`config.mk`:
```
export PLATFORM = ihp-sg13g2
export DESIGN_NAME = i2s_driver_flat
export DESIGN_NICKNAME = d
export VERILOG_FILES = /design/src/rtl/i2s_pkg.sv /design/src/rtl/i2s_if.sv /design/src/rtl/i2s_clkgen.sv /design/src/rtl/i2s_driver.sv /design/src/flat_wrapper.sv
export SDC_FILE = /design/constraint.sdc
export NUM_CORES = 1
export LEC_CHECK = 0
export BUFFER_PORTS_ARGS = -buffer_cell sg13g2_buf_4
export CAP_MARGIN = 5
export CORE_MARGIN = 22
export CORE_UTILIZATION = 43
export DETAILED_ROUTE_END_ITERATION = 10
export PLACE_DENSITY = 0.65
export SLEW_MARGIN = 20
export SYNTH_ARGS = -nofsm -noshare
export SYNTH_HDL_FRONTEND = slang
export SYNTH_SLANG_ARGS = --single-unit
```
`constraint.sdc`:
```
create_clock -name clk -period 3.1 [get_ports clk]
set_input_delay 0.465 -clock clk [delete_from_list [all_inputs] [get_ports clk]]
set_output_delay 0.465 -clock clk [all_outputs]
set_load 0.1 [all_outputs]
```
`src/rtl/i2s_pkg.sv`:
```
// i2s_pkg: shared I2S frame constants, sample types and slot-position helpers
package i2s_pkg;
    localparam int FRAME_BITS = 64;
    localparam int SLOT_BITS  = 32;
    localparam int MAX_WIDTH  = SLOT_BITS - 1;

    typedef logic [MAX_WIDTH-1:0] sample_t;

    typedef struct packed {
        sample_t left;
        sample_t right;
    } sample_pair_t;

    function automatic logic [4:0] slot_pos(logic [5:0] b);
        return 5'(b % 6'(SLOT_BITS));
    endfunction

    // slot position 0 is the I2S one-bit delay; data occupies positions 1..width
    function automatic logic in_sample(logic [4:0] p, int width);
        return p != 5'd0 && int'(p) <= width;
    endfunction
endpackage

```
`src/rtl/i2s_if.sv`:
```
// i2s_if: I2S serial pins plus parallel sample ports of the driver
interface i2s_if #(
    parameter int DATA_WIDTH = 16
);
    logic                  mclk_o;
    logic                  bclk_o;
    logic                  lrclk_o;
    logic                  sdata_o;
    logic                  sdata_i;
    logic [DATA_WIDTH-1:0] tx_left;
    logic [DATA_WIDTH-1:0] tx_right;
    logic                  sample_tick;
    logic [DATA_WIDTH-1:0] rx_left;
    logic [DATA_WIDTH-1:0] rx_right;
    logic                  rx_valid;

    modport master (
        output mclk_o, bclk_o, lrclk_o, sdata_o, sample_tick, rx_left, rx_right, rx_valid,
        input  sdata_i, tx_left, tx_right
    );

    modport slave (
        input  mclk_o, bclk_o, lrclk_o, sdata_o, sample_tick, rx_left, rx_right, rx_valid,
        output sdata_i, tx_left, tx_right
    );
endinterface

```
`src/rtl/i2s_clkgen.sv`:
```
// i2s_clkgen: free-running mclk/bclk/lrclk generation with bclk edge strobes
module i2s_clkgen
    import i2s_pkg::*;
#(
    parameter int BCLK_HALF = 4
) (
    input  logic       clk,
    input  logic       rst,
    output logic       mclk,
    output logic       bclk,
    output logic       lrclk,
    output logic       fall,
    output logic       rise,
    output logic       wrap,
    output logic [5:0] bit_cnt,
    output logic [5:0] bit_nxt
);
    localparam int DIV_W = $clog2(2 * BCLK_HALF);
    localparam logic [DIV_W-1:0] DIV_TOP = DIV_W'(2 * BCLK_HALF - 1);
    localparam logic [DIV_W-1:0] RISE_AT = DIV_W'(BCLK_HALF - 1);

    logic [DIV_W-1:0] div_cnt, div_nxt;

    // strobes flag the clk edge on which bclk is about to fall or rise
    always_comb begin
        fall    = div_cnt == DIV_TOP;
        rise    = div_cnt == RISE_AT;
        div_nxt = fall ? '0 : div_cnt + 1'b1;
        bit_nxt = fall ? bit_cnt + 6'd1 : bit_cnt;
        wrap    = fall && bit_cnt == 6'(FRAME_BITS - 1);
    end

    always_ff @(posedge clk or posedge rst)
        if (rst) begin
            div_cnt <= '0;
            bit_cnt <= '0;
            bclk    <= 1'b0;
            mclk    <= 1'b0;
        end else begin
            div_cnt <= div_nxt;
            bit_cnt <= bit_nxt;
            bclk    <= div_nxt >= DIV_W'(BCLK_HALF);
            mclk    <= ~mclk;
        end

    assign lrclk = bit_cnt[5];
endmodule

```
`src/rtl/i2s_driver.sv`:
```
// i2s_driver: I2S master serialising tx sample pairs and deserialising rx pairs per 64-bit frame
module i2s_driver
    import i2s_pkg::*;
#(
    parameter int DATA_WIDTH = 16,
    parameter int BCLK_HALF  = 4
) (
    input logic   clk,
    input logic   rst,
    i2s_if.master bus
);
    logic                  mclk, bclk, lrclk;
    logic                  fall, rise, wrap;
    logic [5:0]            bit_cnt, bit_nxt;
    logic                  tx_on, rx_on, tx_bit;
    logic                  sdata, tick;
    logic [DATA_WIDTH-1:0] rx_left, rx_right;
    sample_pair_t          sh, cap;

    i2s_clkgen #(.BCLK_HALF(BCLK_HALF)) u_clkgen (
        .clk     (clk),
        .rst     (rst),
        .mclk    (mclk),
        .bclk    (bclk),
        .lrclk   (lrclk),
        .fall    (fall),
        .rise    (rise),
        .wrap    (wrap),
        .bit_cnt (bit_cnt),
        .bit_nxt (bit_nxt)
    );

    // tx looks at the bit about to start; rx samples the bit currently on the line
    always_comb begin
        tx_on  = in_sample(slot_pos(bit_nxt), DATA_WIDTH);
        rx_on  = rise && in_sample(slot_pos(bit_cnt), DATA_WIDTH);
        tx_bit = tx_on && (bit_nxt[5] ? sh.right[DATA_WIDTH-1] : sh.left[DATA_WIDTH-1]);
    end

    always_ff @(posedge clk or posedge rst)
        if (rst) begin
            sh       <= '0;
            cap      <= '0;
            sdata    <= 1'b0;
            tick     <= 1'b0;
            rx_left  <= '0;
            rx_right <= '0;
        end else begin
            tick <= wrap;
            if (fall)
                sdata <= tx_bit;
            if (wrap) begin
                sh.left  <= sample_t'(bus.tx_left);
                sh.right <= sample_t'(bus.tx_right);
                rx_left  <= cap.left[DATA_WIDTH-1:0];
                rx_right <= cap.right[DATA_WIDTH-1:0];
            end else if (fall && tx_on) begin
                if (bit_nxt[5])
                    sh.right <= sh.right << 1;
                else
                    sh.left <= sh.left << 1;
            end
            if (rx_on && bit_cnt[5])
                cap.right <= (cap.right << 1) | sample_t'(bus.sdata_i);
            if (rx_on && !bit_cnt[5])
                cap.left <= (cap.left << 1) | sample_t'(bus.sdata_i);
        end

    assign bus.mclk_o      = mclk;
    assign bus.bclk_o      = bclk;
    assign bus.lrclk_o     = lrclk;
    assign bus.sdata_o     = sdata;
    assign bus.sample_tick = tick;
    assign bus.rx_valid    = tick;
    assign bus.rx_left     = rx_left;
    assign bus.rx_right    = rx_right;
endmodule

```
`src/flat_wrapper.sv`:
```
// flat-port wrapper written by rule: the top's interface ports become plain ports
module i2s_driver_flat import i2s_pkg::*;
#(
    parameter int DATA_WIDTH = 16,
    parameter int BCLK_HALF  = 4
)
  (clk, rst, bus_mclk_o, bus_bclk_o, bus_lrclk_o, bus_sdata_o, bus_sample_tick, bus_rx_left, bus_rx_right, bus_rx_valid, bus_sdata_i, bus_tx_left, bus_tx_right);
  i2s_if #(.DATA_WIDTH(DATA_WIDTH)) bus_i ();
  input logic clk;
  input logic rst;
  output wire logic [$bits(bus_i.mclk_o)-1:0] bus_mclk_o;
  output wire logic [$bits(bus_i.bclk_o)-1:0] bus_bclk_o;
  output wire logic [$bits(bus_i.lrclk_o)-1:0] bus_lrclk_o;
  output wire logic [$bits(bus_i.sdata_o)-1:0] bus_sdata_o;
  output wire logic [$bits(bus_i.sample_tick)-1:0] bus_sample_tick;
  output wire logic [$bits(bus_i.rx_left)-1:0] bus_rx_left;
  output wire logic [$bits(bus_i.rx_right)-1:0] bus_rx_right;
  output wire logic [$bits(bus_i.rx_valid)-1:0] bus_rx_valid;
  input wire logic [$bits(bus_i.sdata_i)-1:0] bus_sdata_i;
  input wire logic [$bits(bus_i.tx_left)-1:0] bus_tx_left;
  input wire logic [$bits(bus_i.tx_right)-1:0] bus_tx_right;
  assign bus_mclk_o = bus_i.mclk_o;
  assign bus_bclk_o = bus_i.bclk_o;
  assign bus_lrclk_o = bus_i.lrclk_o;
  assign bus_sdata_o = bus_i.sdata_o;
  assign bus_sample_tick = bus_i.sample_tick;
  assign bus_rx_left = bus_i.rx_left;
  assign bus_rx_right = bus_i.rx_right;
  assign bus_rx_valid = bus_i.rx_valid;
  assign bus_i.sdata_i = bus_sdata_i;
  assign bus_i.tx_left = bus_tx_left;
  assign bus_i.tx_right = bus_tx_right;
  i2s_driver #(.DATA_WIDTH(DATA_WIDTH), .BCLK_HALF(BCLK_HALF)) u_core (.clk(clk), .rst(rst), .bus(bus_i));
endmodule
```
Yosys cells after proc, flatten, opt, wreduce, memory -nomap -nowiden. Index checks and enable logic that the tools add are counted.

Muxes and demuxes: 7. Equal/unequal tests: 4. Reduce and logical (&&, ||, !) cells: 15. Bitwise gates (word level): 3. Order comparisons: 3. Add/subtract/negate cells: 2.

Operators by type and width (number): two-way mux 47 bit (2); bitwise OR 16 x 1 -> 16 bit (2); two-way mux 31 bit (1); two-way mux 16 bit (1); less-or-equal comparator 5 bit (second input constant) (2); nonzero test 5 bit (2); logical AND 1 bit (8); adder 6 x 1 -> 6 bit (second input constant) (1); equality test 6 bit (second input constant) (1); two-way mux 6 bit (1); AND reduction 2 bit (2); nonzero test 2 bit (2); adder 3 x 1 -> 3 bit (second input constant) (1); equality test 3 x 2 -> 1 bit (second input constant) (1); equality test 3 bit (second input constant) (1); greater-or-equal comparator 3 bit (second input constant) (1); two-way mux 3 bit (1); != test 2 x 1 -> 1 bit (second input constant) (1); zero test 1 bit (1); two-way mux 1 bit (1); NOT 1 bit (1).

Register bits: 123. Input bits: 35. Logic and storage cells: 46. Output and inout bits: 38.

Longest topological paths before layout. Gate-level depths: netlist (run 1).

Word-level depth: 7. Depth in mapped cells: 7. Depth with buffers taken out: 4.

Cells and area by module. A second synthesis (run 1) with hierarchy kept.

Cells, all modules: 347. Area total of the unflattened synthesis: 8265.8 µm².

By module, submodules not included: i2s_driver (times used 1, area an instance 7536.5 µm², cells each 313, seq. area each 4800.9 µm²); i2s_clkgen (times used 1, area an instance 729.4 µm², cells each 34, seq. area each 489.9 µm²).

Worst setup path before layout (run 1). OpenSTA, ideal clock, no wires.

Path kind: reg2reg. Start: register u_core.u_clkgen.bclk (netlist name). End: register u_core.rx_left[0] (netlist: u_core.bus.rx_left[0]). Data required time: 2.976 ns. Data arrival time: 1.368 ns. Stages on the path, launching flop included: 7. Clock period less this slack: 1.492 ns. Slack: 1.608 ns. Setup time: 0.124 ns. Buffers on the path: 3. Cells stage by stage: dfrbpq_1 > and4_1 > nand4_1 > buf_4 > buf_8 > buf_4 > mux2_1.

RTL lines: end signal: assignment (line i2s_driver.sv:55) `rx_left <= cap.left[DATA_WIDTH-1:0];`; end: declaration (line i2s_driver.sv:17) `logic [DATA_WIDTH-1:0] rx_left, rx_right;`.

==> impl_metrics.env, run 1 <==
export IMPL_run_status="finished with violations"
export IMPL_violations="fanout limit"
export IMPL_cp_cell_sequence="and4_1 > nand4_1 > buf_1 > buf_1 > mux2_1 > mux2_1"
export IMPL_min_path_cells=1
export IMPL_startpoint_type="flop"
export IMPL_drt_iter0_drc=70
export IMPL_p_sw_uw=356
export IMPL_power_share_combinational_pct=2.2
export IMPL_fmax_mhz=556
export IMPL_die_area_sq_mm=0.0333
export IMPL_vias=2474
export IMPL_grt_busiest_layer="Metal2"
export IMPL_whs_endpoint="u_core.u_clkgen.mclk"
export IMPL_grt_usage_pct=5.23
export IMPL_yosysWarnings=1
export IMPL_dr_pass1_iters=4
export IMPL_wl_per_cell_um=30.6
export IMPL_finalSetupViolCount=0
export IMPL_clock_power_share_pct=27.0
export IMPL_synth_cell_type_count=23
export IMPL_cp_startpoint="u_core.u_clkgen.bclk"
export IMPL_drv_fanout=1
export IMPL_diodes=0
export IMPL_grt_use_metal2_pct=12.5
export IMPL_cts_resized=0
export IMPL_crit_arrival_ns=2.02
export IMPL_reg2reg_depth=6
export IMPL_timing_final_hold_violations=0
export IMPL_max_slew_worst_pin_slew_ns=0.450
export IMPL_fin_area_sq_mm=0.00971
export IMPL_yosys_most_used_dff="dfrbpq_1"
export IMPL_synthToLayoutAreaGrowth_pct=17.8
export IMPL_route_layer_metal2_wl_um=6500
export IMPL_ctsHoldBuffers=0
export IMPL_hp_start="u_core.u_clkgen.mclk"
export IMPL_finalCriticalPeriod_ns=1.80
export IMPL_crit_slowest_cell="nand4_1"
export IMPL_clk_pin_slew_ns=0.04
export IMPL_grtUsagemetal4_pct=0
export IMPL_numCtsBuffers=17
export IMPL_max_stage_delay_ns=0.41
export IMPL_reg2reg_from="u_core.u_clkgen.bclk"
export IMPL_p_seq_share_pct=70.8
export IMPL_ioPinCount=73
export IMPL_p_leak_uw=0.646
export IMPL_drv_slew=0
export IMPL_tap_cells=0
export IMPL_cap_viol_max_count=0
export IMPL_rsz0062_at_grt="no"
export IMPL_dpl_hpwl_um=9330
export IMPL_synthesis_nets=328
export IMPL_synth_seq_cells=108
export IMPL_grt_overflow_total=0
export IMPL_slew_headroom_pct=82.1
export IMPL_row_count=36
export IMPL_drc=0
export IMPL_die_h_um=182
export IMPL_crit_fanout=8
export IMPL_fin_setup_tns_ns=0
export IMPL_coreArea_sq_mm=0.0188
export IMPL_grt_pass1_vias=2847
export IMPL_postRouteAntennaNets=0
export IMPL_grt_use_metal3_pct=8.82
export IMPL_hold_path_class="reg2reg"
export IMPL_layout_drive_gt1_share_pct=22.3
export IMPL_viasPerCell=6.14
export IMPL_finalClockSkew_ns=0.00595
export IMPL_synth_area_sq_mm=0.00824
export IMPL_clockBufferDepth=2
export IMPL_routed_wl_um=12300
export IMPL_cts_sinks=108
export IMPL_metal4_length_um=33
export IMPL_dpl_cell_area_sq_mm=0.00930
export IMPL_power_density_mw_per_mm2=274
export IMPL_antenna_found_initial=0
export IMPL_h_tree_depth=4
export IMPL_power_switching_share_pct=13.4
export IMPL_seq_area_frac_synth_pct=64.2
export IMPL_intPower_uw=2300
export IMPL_gp_congestion=0.505
export IMPL_syn_inst=293
export IMPL_metal3_length_um=5790
export IMPL_port_buffers=72
export IMPL_setup_worst_path_class="reg2reg"
export IMPL_clock_latency_ns=0.34
export IMPL_start_util_pct=43.8
export IMPL_die_w_um=182
export IMPL_cts_tree="done"
export IMPL_period_share_pct=58.0
export IMPL_ir_drop_mv=2.09
export IMPL_fin_nets=436
export IMPL_grt_pass1_wl_um=19600
export IMPL_root_buffer="buf_4"
export IMPL_post_cts_repair_setup_buffers=0
export IMPL_required_ns=3.32
export IMPL_reg2reg_slack_ns=1.30
export IMPL_end_kind="flop"
export IMPL_crit_reg2reg_capture="u_core.sh[13]"
export IMPL_grt_max_degree=17
export IMPL_syn_area_per_cell_sq_um=28.1
-- critical path: cells and delay by family (launching register included) --
family / cells / cell delay (ns)
buffers and inverters: 2 / 0.50
flip-flops: 1 / 0.26
multiplexers: 2 / 0.29
AND/OR/NAND/NOR: 2 / 0.64
-- power by group through the flow --
stage                     Clock, uW  Combinational [uW]  Sequential (uW)
after CTS                       740                58.9             1880
after detailed placement          0                58.4             1900
after floorplan                   0                21.2             1910
final                           719                57.4             1880
after global routing            787                62.8             1880
after global placement            0                57.9             1900
-- registers in the layout (all words and copies together), names as in the netlist --
register	cells
u_core.sh	32
u_core.cap	32
u_core.bus.sdata_o	1
u_core.bus.rx_valid	1
u_core.u_clkgen.bclk	1
u_core.u_clkgen.mclk	1
u_core.u_clkgen.bit_cnt	6
u_core.bus.rx_left	16
u_core.u_clkgen.div_cnt	2
u_core.bus.rx_right	16
-- worst max path at each step --
stage,endpoint,slack (ns)
after floorplan,u_core.bus.rx_left[0],0.57
after global placement,u_core.sh[33],1.37
after detailed placement,u_core.sh[7],1.27
after CTS,u_core.sh[6],1.27
after global routing,u_core.sh[6],1.14
final,u_core.sh[13],1.30
-- logic make-up after synthesis --
family / count (synthesis) / synth area share (%)
AOI/OAI and AO/OA: 6 / 0.859
xor gates and xnor gates: 9 / 1.59
buffers and inverters: 21 / 3.13
DFF: 108 / 64.2
muxes: 124 / 27.3
and+or+nand+nor: 25 / 2.93
-- routing by layer --
layer | part of all wire [%] | vias up
Metal1 | - | 1351
Metal2 | 53 | 1115
Metal3 | 47 | 8
Metal4 | 0.27 | 0
Metal5 | 0 | -
-- per-stage QoR --
step | worst slack [ns] | std cells | total power, uW | util [%] | hold slack, ns
CTS | 1.27 | 403 | 2680 | 51.6 | 0.264
global route | 1.14 | 403 | 2730 | 51.6 | 0.270
finish | 1.30 | 403 | 2660 | 51.6 | 0.262
global placement | 1.37 | 382 | 1960 | 49.4 | 0.239
floorplan | 0.572 | 293 | 1930 | - | 0.290
detailed placement | 1.27 | 382 | 1960 | 49.4 | 0.251
-- cells in the final DEF, fill, tap and decap left out, drive strengths merged, types with 2 or more instances in the layout --
| cell | count |
|---|---|
| mux2 | 124 |
| buf | 122 |
| dfrbpq | 108 |
| inv | 9 |
| xnor2 | 8 |
| nand4 | 6 |
| nand2 | 3 |
| nor2 | 3 |
| nand3 | 3 |
| nor3 | 3 |
| a21o | 3 |
| and3 | 2 |
| and2 | 2 |
| a21oi | 2 |
-- final cells by class --
type	count	area (sq um)
flip-flops and latches	108	5290
repair buffers	105	1280
clock buffers	17	392
clock inverters	4	21.8
inverters	5	27.2
fillers	966	9100
multi-input cells	164	2690
-- cell usage after synthesis (3+ instances only) --
master / n / area [sq um]
a21o_1: 3 / 38.1
mux2_1: 124 / 2250
nor2_1: 3 / 21.8
nand4_1: 6 / 65.3
nand3_1: 3 / 27.2
nand2_1: 3 / 21.8
inv_1: 5 / 27.2
buf_4: 8 / 116
buf_2: 4 / 36.3
nor3_1: 3 / 27.2
dfrbpq_1: 108 / 5290
xnor2_1: 8 / 116
buf_8: 3 / 70.8
(Power assumes the default switching activity.)
==> inputs of run 2 (changes only) <==
Settings changed: ABC_AREA set to 1.
Clock period 3.1 ns to 1.85 ns, I/O delays scaled along.
==> run 2 against run 1 <==
  * The flow still finishes with violations (fanout limit)
  * Worst hold slack got worse by 0.10 ns
  * Critical path depth increased by 6
  * Sequential share of layout area decreased by 3.3 points
  * Cell count increased by 49%
  * Via count increased by 36%
  * Total power increased by 92%
  * Critical path type unchanged
==> impl_metrics.env, run 2 <==
export IMPL_vias=3361
export IMPL_dr_pass1_iters=4
export IMPL_gp_congestion=0.518
export IMPL_violations="fanout limit"
export IMPL_fin_setup_tns_ns=0
export IMPL_die_area_sq_mm=0.0335
export IMPL_grt_max_degree=17
export IMPL_cts_sinks=108
export IMPL_clk_pin_slew_ns=0.03
export IMPL_syn_inst=479
export IMPL_synth_top_area_cell="dfrbpq_1"
export IMPL_start_util_pct=44.1
export IMPL_fin_nets=635
export IMPL_drv_fanout=1
export IMPL_root_buffer="buf_8"
export IMPL_synth_seq_cells=108
export IMPL_cap_viol_max_count=0
export IMPL_run_status="finished with violations"
export IMPL_synth_area_leaders="dfrbpq_1 (64%), o21ai_1 (14%), nand2_1 (9.7%)"
export IMPL_grt_pass1_vias=3590
export IMPL_timing_final_hold_violations=0
export IMPL_max_slew_worst_pin_slew_ns=0.333
export IMPL_reg2reg_from="u_core.u_clkgen.bclk"
export IMPL_power_density_mw_per_mm2=492
export IMPL_clockBufferDepth=2
export IMPL_crit_fanout=7
export IMPL_end_kind="flop"
export IMPL_yosys_area_share_simple_pct=15.0
export IMPL_p_leak_uw=0.609
export IMPL_ir_drop_mv=5.32
export IMPL_h_tree_depth=4
export IMPL_yosysWarnings=1
export IMPL_synth_comb_area_leader="simple AND/OR/NAND/NOR gates"
export IMPL_synth_xor_area_share_pct=0.872
export IMPL_wl_per_cell_um=22.7
export IMPL_preCtsSetupSlack_ns=0.164
export IMPL_hp_start="bus_tx_left[0]"
export IMPL_drc=0
export IMPL_tap_cells=0
export IMPL_slew_headroom_pct=86.7
export IMPL_ys_top_cells_by_count="o21ai_1 (125), nand2_1 (111), dfrbpq_1 (108)"
export IMPL_synth_compound_area_share_pct=13.7
export IMPL_synthesis_nets=514
export IMPL_row_count=36
export IMPL_muxShareOfSynthArea_pct=0.436
export IMPL_postRouteAntennaNets=0
export IMPL_grt_overflow_total=0
export IMPL_routed_wl_um=13700
export IMPL_seq_area_frac_synth_pct=63.6
export IMPL_grt_pass1_wl_um=22100
export IMPL_required_ns=2.02
export IMPL_setup_worst_path_class="reg2reg"
export IMPL_synth_top_cell_area_share_pct=63.6
export IMPL_fmax_mhz=630
export IMPL_synth_area_sq_mm=0.00832
export IMPL_period_share_pct=85.8
export IMPL_synth_cell_type_count=18
export IMPL_startpoint_type="flop"
export IMPL_finalClockSkew_ns=0.0134
export IMPL_port_buffers=72
export IMPL_die_h_um=183
export IMPL_rsz0062_at_grt="no"
export IMPL_ioPinCount=73
export IMPL_clock_latency_ns=0.30
export IMPL_dpl_hpwl_um=10700
export IMPL_hold_path_class="in2reg"
export IMPL_synthToLayoutAreaGrowth_pct=24.3
export IMPL_finalSetupViolCount=0
export IMPL_grt_usage_pct=5.74
export IMPL_die_w_um=183
export IMPL_final_common_cell="o21ai_1"
export IMPL_drt_iter0_drc=148
export IMPL_viasPerCell=5.58
export IMPL_final_cell_mix="o21ai_1 (125), nand2_1 (111), dfrbpq_1 (108)"
export IMPL_fin_ws_ns=0.262
export IMPL_layout_drive_gt1_share_pct=16.8
export IMPL_antenna_found_initial=0
export IMPL_finalCriticalPeriod_ns=1.59
export IMPL_syn_area_per_cell_sq_um=17.4
export IMPL_yosys_most_used_dff="dfrbpq_1"
export IMPL_diodes=0
export IMPL_cp_startpoint="u_core.u_clkgen.bclk"
export IMPL_yosysMostFrequentCell="o21ai_1"
export IMPL_drv_slew=0
export IMPL_reg_largest_list="u_core.cap: 32 flops, u_core.sh: 32 flops"
export IMPL_coreArea_sq_mm=0.0189
export IMPL_cts_tree="done"
export IMPL_crit_arrival_ns=1.75
export IMPL_numCtsBuffers=17
-- run 2: cell types whose count changed after synthesis, sizes merged, moves of 3 or more --
cell,previous run,this run
a21o,3,0
inv,5,50
nand4,6,2
mux2,124,2
o21ai,1,125
nand2b,0,30
xnor2,8,3
nand3,3,7
buf,16,29
nand2,3,114
-- run 2: worst paths after layout --
check,end,slack [ns],cells past startpoint
setup / recovery,u_core.sh[43],0.26,12
hold / removal,u_core.sh[31],0.16,3
setup reg to reg,u_core.sh[43],0.26,12
hold reg to reg,u_core.u_clkgen.mclk,0.25,1
max in group asynchronous,u_core.cap[13],1.04,5
min in group asynchronous,u_core.u_clkgen.bit_cnt[2],0.24,2
-- run 2: what timing repair did --
action / CTS / global route
setup buffers: 0 / 1
hold buffers: 0 / 0
gates resized for setup: 0 / 0
endpoints found under the setup margin: 0 / 8
-- run 2: final cells by class --
| cell class | instances | area [sq um] |
|---|---|---|
| multi-input combinational | 292 | 2500 |
| sequential | 108 | 5290 |
| clock buffer | 17 | 749 |
| timing repair buffer | 131 | 1500 |
| inverter | 50 | 274 |
| fill | 1025 | 8530 |
| clock inverter | 4 | 21.8 |
-- run 2: where the power goes --
| part | internal [uW] | switching [uW] | total [uW] |
|---|---|---|---|
| clock network | 1300 | 645 | 1950 |
| logic | 42.2 | 44.3 | 86.6 |
| registers | 3060 | 1.80 | 3060 |
-- run 2: routing by layer --
metal | GRT usage [%] | wire [um] | up-vias | share of wire [%]
Metal5 | 0 | 0 | - | 0
Metal4 | 0 | 88 | 0 | 0.64
Metal3 | 8.90 | 5840 | 28 | 43
Metal2 | 14.7 | 7740 | 1467 | 57
Metal1 | - | - | 1866 | -
-- run 2: cell families (layout without fill, tap and decap cells) --
logic type	count (synthesis)	after routing
multiplexers	2	2
AO/OA/AOI/OAI	126	126
buffers and inverters	79	202
XOR/XNOR	5	5
AND/OR/NAND/NOR	159	159
flip-flops	108	108
-- run 2: per-stage QoR --
stage | total power, uW | cell area, sq um | hold WS (ns) | utilization, % | instances
floorplan | 3120 | 8320 | 0.258 | - | 479
detailed placement | 3170 | 9560 | 0.243 | 50.6 | 580
CTS | 5130 | 10300 | 0.156 | 54.7 | 601
finish | 5090 | 10300 | 0.160 | 54.8 | 602
global route | 5220 | 10300 | 0.129 | 54.8 | 602
global placement | 3170 | 9560 | 0.238 | 50.6 | 580
-- run 2: worst max-delay path, stage by stage (launching register included) --
cell and delay (ns):
dfrbpq_1 0.22, inv_1 0.07, nor3_2 0.12, nand3_1 0.11, nor2b_1 0.10, nand3_1 0.10
buf_4 0.11, buf_1 0.12, buf_1 0.14, buf_1 0.15, nand2b_1 0.07, o21ai_1 0.06
o21ai_1 0.09
==> inputs of run 3 (changes only) <==
Settings changed: RECOVER_POWER set to 100.
==> run 3 against run 2 <==
  * The run still ends with fanout limit unresolved
  * Sequential share of layout area up 1.5 points
  * Critical path type unchanged
  * Sequential power about the same
  * Combinational power down 2%
  * Wire length up 0.37%
  * Via count up 0.21%
  * Design area down 2.8%
  * Flip-flop and latch count unchanged
  * Critical path depth unchanged
==> impl_metrics.env, run 3 (synthesis results as in run 2) <==
export IMPL_run_status="finished with violations"
export IMPL_violations="fanout limit"
export IMPL_vias=3368
export IMPL_dpl_hpwl_um=10700
export IMPL_postRouteAntennaNets=0
export IMPL_cap_viol_max_count=0
export IMPL_max_slew_worst_pin_slew_ns=0.431
export IMPL_end_kind="flop"
export IMPL_clockBufferDepth=2
export IMPL_reg_largest_list="u_core.cap: 32 flops, u_core.sh: 32 flops"
export IMPL_worst_path_buf_inv=4
export IMPL_clock_latency_ns=0.30
export IMPL_startpoint_type="flop"
export IMPL_row_count=36
export IMPL_crit_top_cell="buf_1"
export IMPL_root_buffer="buf_8"
export IMPL_metal4_length_um=149
export IMPL_cts_resized=0
export IMPL_final_common_cell="o21ai_1"
export IMPL_grt_usage_pct=5.74
export IMPL_power_density_mw_per_mm2=506
export IMPL_metal3_length_um=5890
export IMPL_fin_setup_tns_ns=0
export IMPL_wl_per_cell_um=22.8
export IMPL_synthToLayoutAreaGrowth_pct=20.8
export IMPL_grt_overflow_total=0
export IMPL_drv_slew=0
export IMPL_route_layer_metal2_wl_um=7680
export IMPL_clk_pin_slew_ns=0.03
export IMPL_required_ns=2.02
export IMPL_crit_arrival_ns=1.79
export IMPL_slew_headroom_pct=82.8
export IMPL_p_leak_uw=0.615
export IMPL_drt_iter0_drc=136
export IMPL_h_tree_depth=4
export IMPL_final_cell_mix="o21ai_1 (125), nand2_1 (112), dfrbpq_1 (108)"
export IMPL_preCtsSetupSlack_ns=0.164
export IMPL_coreArea_sq_mm=0.0189
export IMPL_finalNonFillerCells=602
export IMPL_fmax_mhz=614
export IMPL_grt_pass1_vias=3590
export IMPL_setup_worst_path_class="reg2reg"
export IMPL_port_buffers=72
export IMPL_die_w_um=183
export IMPL_crit_family="simple AND/OR/NAND/NOR gates"
export IMPL_period_share_pct=88.0
export IMPL_cts_tree="done"
export IMPL_finalClockSkew_ns=0.0135
export IMPL_antenna_found_initial=0
export IMPL_hold_path_class="in2reg"
export IMPL_grt_pass1_wl_um=22100
export IMPL_reg2reg_slack_ns=0.22
export IMPL_crit_slowest_cell="dfrbpq_1"
export IMPL_routed_wl_um=13700
export IMPL_ioPinCount=73
export IMPL_dr_pass1_iters=4
export IMPL_numCtsBuffers=17
export IMPL_whs_ns=0.160
export IMPL_drv_fanout=1
export IMPL_total_power_uw=5090
export IMPL_grt_max_degree=17
export IMPL_fin_nets=635
export IMPL_drc=0
export IMPL_rsz0062_at_grt="no"
export IMPL_layout_drive_gt1_share_pct=9.30
export IMPL_cts_sinks=108
export IMPL_viasPerCell=5.59
export IMPL_dpl_cell_count=580
export IMPL_ir_drop_mv=5.32
export IMPL_finalCriticalPeriod_ns=1.63
export IMPL_gp_congestion=0.518
export IMPL_fin_ws_ns=0.222
export IMPL_die_h_um=183
export IMPL_die_area_sq_mm=0.0335
export IMPL_n_fill_cell=1054
export IMPL_finalSetupViolCount=0
export IMPL_start_util_pct=44.1
export IMPL_timing_final_hold_violations=0
export IMPL_crit_fanout=7
export IMPL_tap_cells=0
export IMPL_diodes=0
export IMPL_cp_cell_sequence="nand2_1 > nor3_2 > nand3_1 > nor2b_1 > nand3_1 > buf_4 > buf_1 > buf_1 > buf_1 > nand2b_1 > o21ai_1 > o21ai_1"
export IMPL_max_stage_delay_ns=0.20
==> run 3: metal layers <==
layer / share of wire (%) / global-route usage [%]
Metal5: 0 / 0
Metal4: 1.1 / 0
Metal3: 43 / 8.90
Metal2: 56 / 14.7
==> run 3: cell type report <==
| type | count | area (sq um) | share of cell area (%) |
|---|---|---|---|
| multi-input combinational | 292 | 2500 | 24.9 |
| inverter | 50 | 272 | 2.71 |
| clock inverter | 4 | 21.8 | 0.217 |
| clock buffer | 17 | 749 | 7.45 |
| timing repair buffer | 131 | 1220 | 12.1 |
| sequential | 108 | 5290 | 52.6 |
==> run 3: worst paths after layout <==
check | from | to | cells past startpoint
max | u_core.u_clkgen.div_cnt[0] | u_core.sh[43] | 12
max in group asynchronous | rst | u_core.sh[34] | 5
min | bus_tx_left[0] | u_core.sh[31] | 3
min in group asynchronous | rst | u_core.u_clkgen.bit_cnt[2] | 2
min reg2reg | u_core.u_clkgen.mclk | u_core.u_clkgen.mclk | 1
max reg2reg | u_core.u_clkgen.div_cnt[0] | u_core.sh[43] | 12
==> run 3: report_power, final <==
group	internal (uW)	switching, uW	total, uW
logic	40.9	43.8	84.8
registers	3060	1.74	3060
clock network	1300	645	1950
==> run 3: timing repair <==
action,CTS,global route
hold buffers,0,0
setup endpoints to repair,0,8
hold endpoints to repair,0,0
setup buffers,0,1
==> run 3: metrics by stage <==
stage,util [%],instance area (sq um)
floorplan,-,8320
finish,53.3,10100
global route,53.3,10100
detailed placement,50.6,9560
CTS,54.7,10300
global placement,50.6,9560
==> run 3: worst reg2reg max path, delay by kind of cell (launching register included) <==
| family | cells | stage delay (ns) |
|---|---|---|
| flops | 1 | 0.20 |
| buf+inv | 4 | 0.53 |
| simple gates | 6 | 0.65 |
| compound gates | 2 | 0.15 |
